### src/rtl/soc_ifc_fw_upd_rst_ctrl_if.sv
// Boot FSM state type shared with soc_ifc, plus the request/status bundle
// between firmware-update register logic and the reset sequencing stage.
package soc_ifc_fw_upd_rst_pkg;

   typedef enum logic [2:0] {
      BOOT_IDLE   = 3'd0,
      BOOT_FUSE   = 3'd1,
      BOOT_FW_RST = 3'd2,
      BOOT_WAIT   = 3'd3,
      BOOT_DONE   = 3'd4
   } boot_fsm_state_e;

endpackage

interface soc_ifc_fw_upd_rst_ctrl_if #(
   parameter int CNT_W = 8
);
   import soc_ifc_fw_upd_rst_pkg::*;

   logic             req_we;
   logic             req_wdata;
   logic             wait_we;
   logic [7:0]       wait_wdata;
   boot_fsm_state_e  boot_fsm_ps;
   logic             fw_update_rst_window;
   logic             fw_update_rst;
   logic [7:0]       fw_update_rst_wait_cycles;
   logic             busy;
   logic             done_pulse;
   logic             timeout_err;
   logic             wr_ignored_err;
   logic [CNT_W-1:0] rst_count;

   modport master (
      output req_we, req_wdata, wait_we, wait_wdata, boot_fsm_ps, fw_update_rst_window,
      input  fw_update_rst, fw_update_rst_wait_cycles, busy, done_pulse,
             timeout_err, wr_ignored_err, rst_count
   );

   modport slave (
      input  req_we, req_wdata, wait_we, wait_wdata, boot_fsm_ps, fw_update_rst_window,
      output fw_update_rst, fw_update_rst_wait_cycles, busy, done_pulse,
             timeout_err, wr_ignored_err, rst_count
   );

endinterface

### src/rtl/soc_ifc_fw_upd_rst_ctrl.sv
// Turns a software firmware-update request into the boot FSM's fw_update_rst level,
// follows the reset through BOOT_FW_RST/BOOT_WAIT and reports completion status.
module soc_ifc_fw_upd_rst_ctrl
   import soc_ifc_fw_upd_rst_pkg::*;
#(
   parameter logic [7:0] DEFAULT_WAIT = 8'd10,
   parameter logic [7:0] MIN_WAIT     = 8'd5,
   parameter int         ACK_TIMEOUT  = 1024,
   parameter int         CNT_W        = 8
) (
   input  logic                         clk,
   input  logic                         cptra_rst_b,
   soc_ifc_fw_upd_rst_ctrl_if.slave     ctrl
);

   localparam int TO_W = (ACK_TIMEOUT > 0) ? $clog2(ACK_TIMEOUT + 1) : 1;
   localparam logic [TO_W-1:0] TO_LAST = TO_W'((ACK_TIMEOUT > 0) ? (ACK_TIMEOUT - 1) : 0);
   localparam bit TO_EN = (ACK_TIMEOUT != 0);

   typedef enum logic [1:0] {
      IDLE    = 2'd0,
      REQ     = 2'd1,
      ACKED   = 2'd2,
      RECOVER = 2'd3
   } state_e;

   state_e           state;
   state_e           state_nxt;
   logic [TO_W-1:0]  to_cnt;
   logic             req_set;
   logic             to_hit;
   logic             done_hit;
   logic             wr_ign;

   logic             fw_update_rst_q;
   logic [7:0]       wait_cycles_q;
   logic             busy_q;
   logic             done_pulse_q;
   logic             timeout_err_q;
   logic             wr_ignored_err_q;
   logic [CNT_W-1:0] rst_count_q;

   // Ack beats cancel beats timeout; warm reset (BOOT_IDLE) silently aborts tracking.
   always_comb begin
      state_nxt = state;
      req_set   = 1'b0;
      to_hit    = 1'b0;
      done_hit  = 1'b0;
      wr_ign    = 1'b0;
      case (state)
         IDLE: begin
            if (ctrl.req_we && ctrl.req_wdata) begin
               state_nxt = REQ;
               req_set   = 1'b1;
            end
         end
         REQ: begin
            if (ctrl.boot_fsm_ps == BOOT_FW_RST) begin
               state_nxt = ACKED;
            end else if (ctrl.req_we && !ctrl.req_wdata) begin
               state_nxt = IDLE;
            end else if (TO_EN && (to_cnt == TO_LAST)) begin
               state_nxt = IDLE;
               to_hit    = 1'b1;
            end
         end
         ACKED: begin
            if (ctrl.boot_fsm_ps == BOOT_WAIT) begin
               state_nxt = RECOVER;
            end else if (ctrl.boot_fsm_ps == BOOT_IDLE) begin
               state_nxt = IDLE;
            end
         end
         RECOVER: begin
            if ((ctrl.boot_fsm_ps == BOOT_DONE) && !ctrl.fw_update_rst_window) begin
               state_nxt = IDLE;
               done_hit  = 1'b1;
            end else if (ctrl.boot_fsm_ps == BOOT_IDLE) begin
               state_nxt = IDLE;
            end
         end
         default: state_nxt = IDLE;
      endcase
      if (state != IDLE) begin
         wr_ign = (ctrl.req_we && ctrl.req_wdata) || ctrl.wait_we;
      end
   end

   // State register; the request level is simply "next state is REQ".
   always_ff @(posedge clk or negedge cptra_rst_b) begin
      if (!cptra_rst_b) begin
         state           <= IDLE;
         fw_update_rst_q <= 1'b0;
         busy_q          <= 1'b0;
         done_pulse_q    <= 1'b0;
      end else begin
         state           <= state_nxt;
         fw_update_rst_q <= (state_nxt == REQ);
         busy_q          <= (state_nxt != IDLE);
         done_pulse_q    <= done_hit;
      end
   end

   // Ack timeout counter saturates instead of wrapping; only a new request clears it.
   always_ff @(posedge clk or negedge cptra_rst_b) begin
      if (!cptra_rst_b) begin
         to_cnt <= '0;
      end else if (req_set) begin
         to_cnt <= '0;
      end else if ((state == REQ) && (to_cnt != {TO_W{1'b1}})) begin
         to_cnt <= to_cnt + 1'b1;
      end
   end

   // Wait value is writable only in IDLE, so a same-cycle request still captures the new value.
   always_ff @(posedge clk or negedge cptra_rst_b) begin
      if (!cptra_rst_b) begin
         wait_cycles_q    <= DEFAULT_WAIT;
         timeout_err_q    <= 1'b0;
         wr_ignored_err_q <= 1'b0;
         rst_count_q      <= '0;
      end else begin
         if ((state == IDLE) && ctrl.wait_we) begin
            wait_cycles_q <= (ctrl.wait_wdata < MIN_WAIT) ? MIN_WAIT : ctrl.wait_wdata;
         end
         if (req_set) begin
            timeout_err_q <= 1'b0;
         end else if (to_hit) begin
            timeout_err_q <= 1'b1;
         end
         if (wr_ign) begin
            wr_ignored_err_q <= 1'b1;
         end
         if (done_hit && (rst_count_q != {CNT_W{1'b1}})) begin
            rst_count_q <= rst_count_q + 1'b1;
         end
      end
   end

   assign ctrl.fw_update_rst             = fw_update_rst_q;
   assign ctrl.fw_update_rst_wait_cycles = wait_cycles_q;
   assign ctrl.busy                      = busy_q;
   assign ctrl.done_pulse                = done_pulse_q;
   assign ctrl.timeout_err               = timeout_err_q;
   assign ctrl.wr_ignored_err            = wr_ignored_err_q;
   assign ctrl.rst_count                 = rst_count_q;

endmodule

### src/flat_wrapper.sv
// flat-port wrapper written by rule: the top's interface ports become plain ports
module soc_ifc_fw_upd_rst_ctrl_flat import soc_ifc_fw_upd_rst_pkg::*;
#(
   parameter logic [7:0] DEFAULT_WAIT = 8'd10,
   parameter logic [7:0] MIN_WAIT     = 8'd5,
   parameter int         ACK_TIMEOUT  = 1024,
   parameter int         CNT_W        = 8
)
  (clk, cptra_rst_b, ctrl_req_we, ctrl_req_wdata, ctrl_wait_we, ctrl_wait_wdata, ctrl_boot_fsm_ps, ctrl_fw_update_rst_window, ctrl_fw_update_rst, ctrl_fw_update_rst_wait_cycles, ctrl_busy, ctrl_done_pulse, ctrl_timeout_err, ctrl_wr_ignored_err, ctrl_rst_count);
  soc_ifc_fw_upd_rst_ctrl_if #(.CNT_W(CNT_W)) ctrl_i ();
  input  logic clk;
  input  logic cptra_rst_b;
  input wire logic [$bits(ctrl_i.req_we)-1:0] ctrl_req_we;
  input wire logic [$bits(ctrl_i.req_wdata)-1:0] ctrl_req_wdata;
  input wire logic [$bits(ctrl_i.wait_we)-1:0] ctrl_wait_we;
  input wire logic [$bits(ctrl_i.wait_wdata)-1:0] ctrl_wait_wdata;
  input wire logic [$bits(ctrl_i.boot_fsm_ps)-1:0] ctrl_boot_fsm_ps;
  input wire logic [$bits(ctrl_i.fw_update_rst_window)-1:0] ctrl_fw_update_rst_window;
  output wire logic [$bits(ctrl_i.fw_update_rst)-1:0] ctrl_fw_update_rst;
  output wire logic [$bits(ctrl_i.fw_update_rst_wait_cycles)-1:0] ctrl_fw_update_rst_wait_cycles;
  output wire logic [$bits(ctrl_i.busy)-1:0] ctrl_busy;
  output wire logic [$bits(ctrl_i.done_pulse)-1:0] ctrl_done_pulse;
  output wire logic [$bits(ctrl_i.timeout_err)-1:0] ctrl_timeout_err;
  output wire logic [$bits(ctrl_i.wr_ignored_err)-1:0] ctrl_wr_ignored_err;
  output wire logic [$bits(ctrl_i.rst_count)-1:0] ctrl_rst_count;
  assign ctrl_i.req_we = ctrl_req_we;
  assign ctrl_i.req_wdata = ctrl_req_wdata;
  assign ctrl_i.wait_we = ctrl_wait_we;
  assign ctrl_i.wait_wdata = ctrl_wait_wdata;
  assign ctrl_i.boot_fsm_ps = ctrl_boot_fsm_ps;
  assign ctrl_i.fw_update_rst_window = ctrl_fw_update_rst_window;
  assign ctrl_fw_update_rst = ctrl_i.fw_update_rst;
  assign ctrl_fw_update_rst_wait_cycles = ctrl_i.fw_update_rst_wait_cycles;
  assign ctrl_busy = ctrl_i.busy;
  assign ctrl_done_pulse = ctrl_i.done_pulse;
  assign ctrl_timeout_err = ctrl_i.timeout_err;
  assign ctrl_wr_ignored_err = ctrl_i.wr_ignored_err;
  assign ctrl_rst_count = ctrl_i.rst_count;
  soc_ifc_fw_upd_rst_ctrl #(.DEFAULT_WAIT(DEFAULT_WAIT), .MIN_WAIT(MIN_WAIT), .ACK_TIMEOUT(ACK_TIMEOUT), .CNT_W(CNT_W)) u_core (.clk(clk), .cptra_rst_b(cptra_rst_b), .ctrl(ctrl_i));
endmodule
### config.mk
export PLATFORM = asap7
export DESIGN_NAME = soc_ifc_fw_upd_rst_ctrl_flat
export DESIGN_NICKNAME = d
export VERILOG_FILES = /design/src/rtl/soc_ifc_fw_upd_rst_ctrl_if.sv /design/src/rtl/soc_ifc_fw_upd_rst_ctrl.sv /design/src/flat_wrapper.sv
export SDC_FILE = /design/constraint.sdc
export NUM_CORES = 1
export LEC_CHECK = 0
export BUFFER_PORTS_ARGS = -buffer_cell BUFx2_ASAP7_75t_R
export CAP_MARGIN = 0
export CORE_MARGIN = 1.5
export CORE_UTILIZATION = 40
export CORNER = BC
export DETAILED_ROUTE_END_ITERATION = 16
export GPL_TIMING_DRIVEN = 0
export SLEW_MARGIN = 20
export SYNTH_ARGS = -nofsm -noshare
export SYNTH_HDL_FRONTEND = slang
export SYNTH_SLANG_ARGS = --single-unit
### constraint.sdc
# times in ps, capacitances in fF
create_clock -name clk -period 340 [get_ports clk]
set_input_delay 68 -clock clk [delete_from_list [all_inputs] [get_ports clk]]
set_output_delay 68 -clock clk [all_outputs]
set_load 5 [all_outputs]
==> summary.md, run 1 <==
| Metric | Value |
|---|---|
| Final antenna-violating net count | `0` |
| Min Tclk post-route | `around 200 ps` |
| Synth async-reset ratio | `100.0%` |
| Largest net degree at the start of global routing | `35` |
| Final setup violation count | `0` |
| Status | `finished, final reports clean` |
| Top sig layer | `M5` |
| Synth Flop Type | `DFFASRHQNx1` |
| Data arrival time of the critical path | `approximately 130 ps` |
| Die span in x | `~11 um` |
| Worst skew pair latency | `about 39 ps` |
| Count leader, synth | `DFFASRHQNx1` |
| Die Y | `about 11 um` |
| Seq pwr share | `between 30% and 40%` |
| Worst-Margin Slew | `between 100 and 150 ps` |
| PwrDens | `around 17000 nW/um2` |
| Yosys warnings | `1` |
| RSZ-0062 raised after global routing | `false` |
| TritonCTS clock tree | `built` |
| Hold crit path type | `flop to flop` |
| H-Tree Level Count | `2` |
| Fin Setup TNS | `0 ps` |
| I/O pins | `38` |
| Synth Register Bits | `34` |
| Synth Instances | `about 180` |
| Clk sinks | `34` |
| Slowest cell on crit path | `DFFASRHQNx1` |
| LEAKAGE | `between 0.015 and 0.02 uW` |
| Critical Path Fanout Max | `7` |
| Vias in the first global route | `around 1800` |
| Max_cap viols | `0` |
| Hpwl dp | `378.2 um` |
| Number of diodes | `0` |
| Worst setup SP type | `flop` |
| Total congestion overflow | `0` |
| Crit Path Category | `flop to output pin` |
| Sw Ratio | `about 40%` |
| Family with the most delay on the worst path | `flip-flops` |
| Synth top cells by count | `DFFASRHQNx1 (34), INVx1 (29), OR3x1 (12), OAI21x1 (9)` |
| DRC Markers | `0` |
| Unique masters post-synth | `31` |
| Layout area overhead | `25.25%` |
| Via density | `6.107` |
| WL/cell | `between 1.5 and 2 um` |
| Syn Std Cell Area | `roughly 27 um2` |
| # Post-CTS Setup Buffers | `0` |
| Cell Chain, Critical Path | `INVx1 -> BUFx2` |
| CTS clk-pin slew, worst paths | `between 20 and 30 ps` |
| Via count | `roughly 1900` |
| Syn_area_per_cell | `0.1464 um2` |
| Crit path buf inv count | `2` |
| Final worst-path cycle share | `about three fifths` |
| CTS resizes | `0` |
| P_sw | `between 200 and 250 uW` |
| Synth area leader | `DFFASRHQNx1` |
| Global Route Usage Sum | `5.012%` |
| # nets final | `between 200 and 300` |
| Pint | `between 300 and 400 uW` |
| VDD IR-drop max | `0.004015 V` |
| Clock root cell | `BUFx2` |
| Initial Utilization | `between 40% and 50%` |
| Worst path max stage delay | `around 61 ps` |
| Clk network pwr share | `about 19%` |
| Area of the die | `124.1 um2` |
| CP Capture Type | `output pin` |
| Worst setup margin | `~140 ps` |
| M2 Wirelength | `between 200 and 250 um` |
| Skew final | `around 3.6 ps` |
| Routability Congestion | `0.4975` |
| WL M3 | `222 um` |
| Setup WS pre-CTS | `between 100 and 150 ps` |
| Port bufs | `37` |
| DR pass1 iterations | `2` |
| Combinational share of power | `between 40% and 50%` |
| M4 routed WL | `32 um` |
| Post-layout util | `52.34%` |
| Seq/Total Area, Yosys | `between 40% and 50%` |
| DRT Wirelength | `between 400 and 500 um` |
| Hold WS | `~38 ps` |
| Fmax | `5012 MHz` |
| Largest cells by area after synthesis | `DFFASRHQNx1 (49%), INVx1 (4.8%), OAI21x1 (4.0%), OR3x1 (4.0%), OA211x2 (3.5%)` |
| CTS max path bufs | `2` |
| Rows | `29` |
| Slew margin rel. | `62.79%` |
| Pins Over Slew Limit | `0` |
| Top-area cell type share of the netlist area | `between 40 and 50%` |
| Layout cell share with drive strength beyond 1 | `33.98%` |
| Hold-fix buffers at CTS | `0` |
| 1st-iter DRT viols | `60` |
| First-pass GRT wire length | `811 um` |
| CP required | `about 270 ps` |
| Final Hold Fails | `0` |
| Number of buffers created by CTS | `5` |
| Core Area | `about 63 um2` |
-- worst paths after layout --
path | start | end | slack, ps | depth (start not counted)
min in group asynchronous | cptra_rst_b | u_core.ctrl.busy | 44 | 1
worst min register to register | u_core.ctrl.wr_ignored_err | u_core.ctrl.wr_ignored_err | 38 | 1
worst min-delay path | u_core.ctrl.wr_ignored_err | u_core.ctrl.wr_ignored_err | 38 | 1
worst max register to register | u_core.to_cnt[3] | u_core.to_cnt[7] | 152 | 5
worst max-delay path | u_core.ctrl.rst_count[0] | ctrl_rst_count[0] | 140 | 2
max in group asynchronous | cptra_rst_b | u_core.ctrl.fw_update_rst_wait_cycles[1] | 241 | 1
-- cell usage in the layout, fill, tap and decap left out --
| cell type | synthesis | final |
|---|---|---|
| NAND2x1 | 6 | 6 |
| AOI22x1 | 1 | 1 |
| AO21x1 | 6 | 6 |
| TIEHIx1 | 1 | 34 |
| OR2x2 | 4 | 4 |
| XNOR2x2 | 5 | 5 |
| BUFx8 | 0 | 1 |
| NOR3x2 | 1 | 1 |
| OA21x2 | 7 | 7 |
| AOI21x1 | 5 | 5 |
| OAI22x1 | 1 | 1 |
| AND3x1 | 5 | 5 |
| OA211x2 | 8 | 8 |
| AO32x1 | 1 | 1 |
| AND4x1 | 2 | 2 |
| OA222x2 | 1 | 1 |
| OR5x1 | 7 | 7 |
| OR5x2 | 1 | 1 |
| OR3x1 | 12 | 12 |
| INVx2 | 2 | 2 |
| INVx4 | 0 | 1 |
| OR4x1 | 8 | 8 |
| AND2x2 | 8 | 8 |
| NOR3x1 | 1 | 1 |
| NOR2x1 | 8 | 8 |
| BUFx12 | 0 | 1 |
| BUFx6f | 1 | 1 |
| AND5x1 | 1 | 1 |
| OAI21x1 | 9 | 9 |
| BUFx2 | 4 | 46 |
| INVx1 | 29 | 29 |
| XNOR2x1 | 1 | 1 |
| DFFASRHQNx1 | 34 | 34 |
| BUFx3 | 1 | 1 |
-- per-layer routing --
| metal | track usage [%] | vias up |
|---|---|---|
| M7 | 0 | - |
| M6 | 0 | 0 |
| M5 | 2.146 | 0 |
| M4 | 1.526 | 25 |
| M3 | 8.992 | 89 |
| M2 | 11.92 | 1080 |
| M1 | - | 742 |
-- metrics by stage --
stage               area (um2)  instances  power (uW)
floorplan                27.95        214       397.8
detailed placement       32.34        309       455.2
finish                   33.20        317       558.2
global route             33.20        317       579.8
global placement         32.34        309       454.9
CTS                      33.20        317       562.4
-- logic make-up after synthesis --
kind of cell | Yosys count | share of synthesized area (%)
compound gates | 39 | 16.56
xor+xnor | 6 | 3.685
buf+inv | 37 | 7.206
flops | 34 | 48.62
other cells | 1 | 0.1650
simple gates | 64 | 23.76
-- final cells by class --
class / count / area, um2
plain buffers: 6 / 0.5249
clock buffers: 7 / 0.7727
clock inverters: 1 / 0.08748
fillers: 348 / 30.22
inverters: 31 / 1.385
multi-input cells: 109 / 11.66
flip-flops and latches: 34 / 12.89
well taps: 58 / 1.691
tie cells: 34 / 1.487
repair buffers: 37 / 2.697
-- power by group through the flow --
| stage | combinational [uW] | sequential (uW) | clock [uW] |
|---|---|---|---|
| floorplan | 191 | 207 | 0 |
| global placement | 244 | 211 | 0 |
| detailed placement | 244 | 211 | 0 |
| CTS | 245 | 207 | 111 |
| global route | 254 | 210 | 115 |
| finish | 243 | 207 | 108 |
-- sequential cells by signal, summed over array words and instances, names as in the netlist --
name and flops:
u_core.ctrl.busy 1, u_core.ctrl.done_pulse 1, u_core.ctrl.fw_update_rst 1, u_core.ctrl.fw_update_rst_wait_cycles 8, u_core.ctrl.rst_count 8, u_core.ctrl.timeout_err 1, u_core.ctrl.wr_ignored_err 1, u_core.state 2
u_core.to_cnt 11
Power figures use the tool's default switching activity.
==> run 2: changes to the inputs <==
--- a/config.mk
+++ b/config.mk
@@ -5,6 +5,7 @@
 export SDC_FILE = /design/constraint.sdc
 export NUM_CORES = 1
 export LEC_CHECK = 0
+export ABC_AREA = 1
 export BUFFER_PORTS_ARGS = -buffer_cell BUFx2_ASAP7_75t_R
 export CAP_MARGIN = 0
 export CORE_MARGIN = 1.5
==> constraint.sdc (replaced) <==
# times in ps, capacitances in fF
create_clock -name clk -period 170 [get_ports clk]
set_input_delay 34 -clock clk [delete_from_list [all_inputs] [get_ports clk]]
set_output_delay 34 -clock clk [all_outputs]
set_load 5 [all_outputs]
==> run 2 against run 1 <==
Net effect:
- critical endpoint is now u_core.to_cnt[8]
- the run now ends with setup timing unresolved
- clock power is 49% higher
- die area is 8.9% higher
- area after synthesis is 12% higher
- sequential share of layout area is 6.4 points lower
- non-clock buffer count is 28 higher
==> summary.md, run 2 <==
| Metric | Value |
|---|---|
| Status | `complete, but fails checks` |
| Failing checks | `setup timing` |
| Most frequent cells in the layout | `BUFx2 (41), INVx1 (40), DFFASRHQNx1 (34), TIEHIx1 (34), NAND2x1 (33)` |
| Area share of fa/ha/maj cells after synthesis | `0% (unchanged)` |
| Synth Instances | `216 (+19%)` |
| DRT Wirelength | `521 um (+5.9%)` |
| Max_cap viols | `0 (unchanged)` |
| Worst-Margin Slew | `115.1 ps (-3.960 ps)` |
| Final worst-path cycle share | `111.1%` |
| Die span in x | `11.62 um (+4.3%)` |
| Top reg by flops | `u_core.to_cnt` |
| DR pass1 iterations | `2 (unchanged)` |
| First-pass GRT wire length | `874 um (+7.8%)` |
| Via density | `5.396 (-12%)` |
| Pins Over Slew Limit | `0 (unchanged)` |
| CTS max path bufs | `2 (unchanged)` |
| Hpwl dp | `374.4 um (-1.0%)` |
| Layout cell share with drive strength beyond 1 | `34.26% (+0.28 points)` |
| LEAKAGE | `0.02150 uW (+35%)` |
| Worst skew pair latency | `37 ps (-2 ps)` |
| Unique masters post-synth | `30 (-3.2%)` |
| Fmax | `between 5000 and 6000 MHz` |
| CP Capture Type | `flop` |
| Top-area cell type share of the netlist area | `43.33% (-5.3 points)` |
| Placed Cells | `348 (+13%)` |
| Hold crit path type | `input pin to flop` |
| Compound-cell area share of the yosys netlist | `13.73% (-2.8 points)` |
| CTS clk-pin slew, worst paths | `22 ps (-4 ps)` |
| Worst setup SP type | `flop` |
| Synth top cells by count | `INVx1 (44), DFFASRHQNx1 (34), NAND2x1 (34), NOR2x1 (17), OAI21x1 (13)` |
| DRC Markers | `0 (unchanged)` |
| 1st-iter DRT viols | `38 (-37%)` |
| Final Non-Filler Cells | `386 (+22%)` |
| Via count | `2083 (+7.6%)` |
| Area of the die | `135.1 um2 (+8.9%)` |
| Die Y | `11.62 um (+4.3%)` |
| Hold-fix buffers at CTS | `0 (unchanged)` |
| Synth Flop Type | `DFFASRHQNx1` |
| Critical Path Fanout Max | `6 (-1)` |
| Yosys warnings | `1 (unchanged)` |
| Total congestion overflow | `0 (unchanged)` |
| I/O pins | `38 (unchanged)` |
| Initial Utilization | `41.39% (-0.41 points)` |
| Count leader, synth | `INVx1` |
| Core Area | `71.86 um2 (+13%)` |
| Syn_area_per_cell | `0.1377 um2 (-6.0%)` |
| Syn Std Cell Area | `29.74 um2 (+12%)` |
| Seq/Total Area, Yosys | `43.33% (-5.3 points)` |
| Number of buffers created by CTS | `5 (unchanged)` |
| Layout area overhead | `33.53%` |
| Skew final | `2.885 ps (-0.6947 ps)` |
| WL/cell | `1.350 um (-13%)` |
| Slew margin rel. | `64.03% (+1.2 points)` |
| Global Route Usage Sum | `4.904% (-0.11 points)` |
| Rows | `31 (+6.9%)` |
| Min Tclk post-route | `189.0 ps` |
| Synth area leader | `DFFASRHQNx1` |
| Synth Register Bits | `34 (unchanged)` |
| Critical path launch point | `u_core.to_cnt[0]` |
| Final Hold Fails | `0 (unchanged)` |
| Largest net degree at the start of global routing | `35 (unchanged)` |
| Post-synthesis simple-gate area fraction | `31.62% (+7.9 points)` |
| Largest cells by area after synthesis | `DFFASRHQNx1 (43%), NAND2x1 (10%), INVx1 (6.5%), OAI21x1 (5.1%), NOR2x1 (5.0%)` |
| RSZ-0062 raised after global routing | `true` |
| Port bufs | `37 (unchanged)` |
| Number of diodes | `0 (unchanged)` |
| Final setup violation count | `18 (+18)` |
| Worst setup margin | `-18.95 ps (-159.4 ps)` |
| Commonest non-fill, non-tap cell in the layout | `BUFx2` |
| Largest family of logic cells by synthesized area | `simple AND/OR/NAND/NOR gates` |
| # nets final | `342 (+24%)` |
| Total power | `1284 uW (+130%)` |
| Clk sinks | `34 (unchanged)` |
| CP required | `194 ps (-78 ps)` |
| H-Tree Level Count | `2 (unchanged)` |
| Fin Setup TNS | `-178.1 ps (-178.1 ps)` |
| Clock root cell | `BUFx2` |
| Routability Congestion | `0.5217 (+4.9%)` |
| XOR/XNOR Fraction of Synth Area | `3.775% (+0.089 points)` |
| Crit Path Category | `flop to flop` |
| Synth async-reset ratio | `100.0% (unchanged)` |
| TritonCTS clock tree | `built` |
| PwrDens | `32330 nW/um2 (+92%)` |
| Hold path start | `ctrl_wait_wdata[0]` |
| Number of flip-flops in the largest register | `11 (unchanged)` |
| Vias in the first global route | `1960 (+12%)` |
| Worst R2R Start | `u_core.to_cnt[0]` |
| Data arrival time of the critical path | `213 ps (+81 ps)` |
| Final antenna-violating net count | `0 (unchanged)` |
| VDD IR-drop max | `0.006150 V (+53%)` |
## run 2: cell types whose count changed in the layout (fill, tap and decap cells not counted), sizes merged, moves of 6 or more
| cell | previous run | this run |
|---|---|---|
| XOR2 | 0 | 7 |
| OR4 | 8 | 2 |
| NOR2 | 8 | 21 |
| XNOR2 | 6 | 0 |
| OR5 | 8 | 0 |
| OA211 | 8 | 0 |
| BUF | 50 | 77 |
| INV | 32 | 45 |
| NAND2 | 6 | 37 |
| OR3 | 12 | 1 |
## run 2: final cells by class
cell class,count,area (um2)
Inverter,45,2.100
Buffer,1,0.1458
Tie cell,34,1.487
Sequential cell,34,12.89
Timing Repair Buffer,70,5.832
Clock buffer,6,0.5395
Tap cell,62,1.808
Fill cell,411,32.15
Multi-Input combinational cell,134,14.92
## run 2: metrics by stage
step	setup slack, ps	util, %	instance area (um2)	hold WS, ps
6_report	-18.95	55.26	39.72	11.05
5_1_grt	-25.02	55.26	39.72	10.13
4_1_cts	-21.07	53.95	38.77	10.36
3_5_place_dp	-45.71	49.73	35.74	37.25
3_3_place_gp	-45.88	49.73	35.74	37.28
2_1_floorplan	-31.98	-	31.23	8.208
## run 2: worst max-delay path, stage by stage, from the launching register on
cell	delay, ps
DFFASRHQNx1	52
NOR2x2	17
NAND2x2	12
BUFx6f	15
NOR3x2	10
NAND3x1	9
OAI21x1	24
NAND2x2	21
OAI21x1	12
## run 2: timing repair
item / CTS / global route
resized for setup: 8 / 7
setup buffers: 24 / 9
pin swaps: 10 / 10
setup endpoints to repair: 29 / 23
cloned: 0 / 0
## run 2: power by group
part / leakage (uW) / switching [uW] / internal, uW
Combinational: 0.0174 / 405 / 298
Clock: 0.000370 / 94.8 / 66.2
Sequential: 0.00371 / 54.4 / 366
Total: 0.0215 / 554 / 730
## run 2: final timing paths
check / cells after the start / slack [ps] / endpoint
max: 8 / -19 / u_core.to_cnt[8]
min reg2reg: 1 / 38 / u_core.ctrl.wr_ignored_err
max in group asynchronous: 1 / 107 / u_core.ctrl.fw_update_rst_wait_cycles[1]
min in group asynchronous: 1 / 14 / u_core.to_cnt[4]
min: 3 / 11 / u_core.ctrl.fw_update_rst_wait_cycles[0]
max reg2reg: 8 / -19 / u_core.to_cnt[8]
## run 2: routing by layer
layer / vias up / global-route usage, % / wire [um]
M1: 855 / - / -
M2: 1129 / 10.16 / 195
M3: 65 / 10.07 / 264
M4: 34 / 1.822 / 29
M5: 0 / 1.819 / 31
M6: 0 / 0 / 0
M7: - / 0 / 0
## run 2: kinds of logic (layout without fill, tap and decap cells)
logic type / Yosys count / after routing
xor gates and xnor gates: 7 / 7
and+or+nand+nor: 91 / 91
AOI/OAI and AO/OA: 36 / 36
buffers and inverters: 47 / 122
other: 1 / 34
DFF: 34 / 34
==> run 3: changes to the inputs <==
--- a/config.mk
+++ b/config.mk
@@ -5,7 +5,6 @@
 export SDC_FILE = /design/constraint.sdc
 export NUM_CORES = 1
 export LEC_CHECK = 0
-export ABC_AREA = 1
 export BUFFER_PORTS_ARGS = -buffer_cell BUFx2_ASAP7_75t_R
 export CAP_MARGIN = 0
 export CORE_MARGIN = 1.5
==> constraint.sdc (replaced) <==
# times in ps, capacitances in fF
create_clock -name clk -period 190 [get_ports clk]
set_input_delay 38 -clock clk [delete_from_list [all_inputs] [get_ports clk]]
set_output_delay 38 -clock clk [all_outputs]
set_load 5 [all_outputs]
==> run 3 against run 2 <==
Net effect:
- the flow now finishes without violations
- critical path depth down 3
- sequential power is 13% lower
- die area fell by 8.1%
- utilization shrank 2.2 points
- worst hold slack better by 1.8 ps
- cell count down 17%
- sequential share of layout area increased by 5.9 points
- global-route usage increased by 0.11 points
- clock power rose by 20%
- non-clock buffer count is 23 lower
- combinational power decreased by 34%
==> summary.md, run 3 (synthesis results as in run 1) <==
| Metric | Value |
|---|---|
| 1st-iter DRT viols | `56 (+47%)` |
| M2 Wirelength | `215 um (+10%)` |
| Port bufs | `37 (unchanged)` |
| Die Y | `11.14 um (-4.2%)` |
| Layout cell share with drive strength beyond 1 | `35.23% (+0.97 points)` |
| Hold path start | `ctrl_wait_we` |
| Largest net degree at the start of global routing | `35 (unchanged)` |
| Status | `finished, final reports clean` |
| Vias in the first global route | `1750 (-11%)` |
| Area of the die | `124.1 um2 (-8.1%)` |
| Min Tclk post-route | `183.6 ps (-5.366 ps)` |
| Worst-Margin Slew | `115.4 ps (+0.3147 ps)` |
| Final Hold Fails | `0 (unchanged)` |
| CTS max path bufs | `2 (unchanged)` |
| CTS clk-pin slew, worst paths | `25 ps (+3 ps)` |
| Routability Congestion | `0.4975 (-4.6%)` |
| DRC Markers | `0 (unchanged)` |
| Worst skew pair latency | `38 ps (about the same)` |
| Clk sinks | `34 (unchanged)` |
| Crit Path Category | `flop to flop` |
| TritonCTS clock tree | `built` |
| Worst setup SP type | `flop` |
| M4 routed WL | `30 um (+3.4%)` |
| Rows | `29 (-6.5%)` |
| Clock root cell | `BUFx2` |
| Total congestion overflow | `0 (unchanged)` |
| First-pass GRT wire length | `811 um (-7.2%)` |
| DRT Wirelength | `496 um (-4.8%)` |
| Number of diodes | `0 (unchanged)` |
| I/O pins | `38 (unchanged)` |
| Critical path launch point | `u_core.to_cnt[7]` |
| Fmax | `5447 MHz (+2.9%)` |
| # nets final | `280 (-18%)` |
| Total power | `1024 uW (-20%)` |
| CP Capture Type | `flop` |
| Final antenna-violating net count | `0 (unchanged)` |
| WL M3 | `226 um (-14%)` |
| Data arrival time of the critical path | `209 ps (-4 ps)` |
| Hold crit path type | `input pin to flop` |
| Max_cap viols | `0 (unchanged)` |
| Number of flip-flops in the largest register | `11 (unchanged)` |
| Worst R2R Start | `u_core.to_cnt[7]` |
| Initial Utilization | `41.79% (+0.41 points)` |
| Layout fillers | `346 (-16%)` |
| Final setup violation count | `0 (-18)` |
| Fin Setup TNS | `0 ps (+178.1 ps)` |
| H-Tree Level Count | `2 (unchanged)` |
| Number of buffers created by CTS | `5 (unchanged)` |
| Via density | `5.969 (+11%)` |
| Critical Path Fanout Max | `5 (-1)` |
| Via count | `1922 (-7.7%)` |
| Most frequent cells in the layout | `BUFx2 (46), DFFASRHQNx1 (34), TIEHIx1 (34), INVx1 (29), OR3x1 (12)` |
| Top reg by flops | `u_core.to_cnt` |
| DR pass1 iterations | `5 (+3)` |
| Die span in x | `11.14 um (-4.2%)` |
| Core Area | `63.42 um2 (-12%)` |
| Global Route Usage Sum | `5.012% (+0.11 points)` |
| Skew final | `3.077 ps (+0.1914 ps)` |
| Final worst-path cycle share | `96.63% (-15 points)` |
| CP required | `216 ps (+22 ps)` |
| Commonest non-fill, non-tap cell in the layout | `BUFx2` |
| PwrDens | `30450 nW/um2 (-5.8%)` |
| Hold-fix buffers at CTS | `0 (unchanged)` |
| VDD IR-drop max | `0.007230 V (+18%)` |
| Pins Over Slew Limit | `0 (unchanged)` |
| Slew margin rel. | `63.93% (-0.098 points)` |
| Layout area overhead | `26.90%` |
| Hpwl dp | `378.2 um (+1.0%)` |
| LEAKAGE | `0.01645 uW (-24%)` |
| RSZ-0062 raised after global routing | `false` |
| WL/cell | `1.540 um (+14%)` |
==> run 3: cell count changes in the layout (fill, tap and decap cells not counted), moves of 5 or more <==
cell and change:
XOR2x2 -7, OR3x1 +11, INVx1 -11, XNOR2x2 +5, NOR2x1 -9, OR4x1 +6
BUFx2 +5, BUFx3 -24, NAND2x1 -27, OA211x2 +8, OR5x1 +7
==> run 3: area by class of cell <==
cell class                 count  area [um2]  area share, %
inverter                      31       1.385          4.118
tie                           34       1.487          4.421
buffer                         6      0.5249          1.560
clock inverter                 1     0.08748         0.2601
sequential                    34       12.89          38.32
timing repair buffer          42       3.135          9.319
tap                           58       1.691          5.028
multi-input combinational    109       11.66          34.68
clock buffer                   7      0.7727          2.297
==> run 3: path summary, 6_finish.rpt <==
kind / end / slack (ps) / cells past startpoint
setup / recovery: u_core.to_cnt[9] / 6 / 5
max in group asynchronous: u_core.ctrl.fw_update_rst_wait_cycles[1] / 122 / 1
hold reg to reg: u_core.ctrl.wr_ignored_err / 38 / 1
min in group asynchronous: u_core.ctrl.busy / 16 / 1
hold / removal: u_core.ctrl.wr_ignored_err / 13 / 3
setup reg to reg: u_core.to_cnt[9] / 6 / 5
==> run 3: per-layer routing <==
layer | vias up | track usage, % | share of wire, %
M4 | 24 | 1.526 | 6.0
M7 | - | 0 | 0
M6 | 0 | 0 | 0
M5 | 0 | 2.146 | 4.8
M3 | 87 | 8.992 | 46
M2 | 1059 | 11.92 | 43
M1 | 752 | - | -
==> run 3: metrics by stage <==
step | hold WS (ps) | cell area, um2 | utilization, % | std cells | setup WS (ps)
after global placement | 37.45 | 32.34 | 50.99 | 309 | 4.165
final | 12.83 | 33.64 | 53.03 | 322 | 6.412
after detailed placement | 38.19 | 32.34 | 50.99 | 309 | 3.939
after global routing | 11.46 | 33.64 | 53.03 | 322 | 1.035
after floorplan | 12.21 | 27.95 | - | 214 | 15.25
after CTS | 12.08 | 33.20 | 52.34 | 317 | 2.666
==> run 3: timing repair <==
item / CTS / global route
setup endpoints to repair: 0 / 3
endpoints found under the hold margin: 0 / 0
resized for setup: 0 / 0
setup buffers: 0 / 5
==> run 3: where the power goes <==
group | internal, uW | switching, uW
registers | 317 | 49.2
clock network | 98.0 | 95.5
logic | 204 | 261
total | 619 | 405
==> run 3: critical path, stage by stage, from the launching register on <==
cell	delay, ps
DFFASRHQNx1	52
OR5x1	35
BUFx3	19
OR5x1	35
NAND2x1	8
OA211x2	20
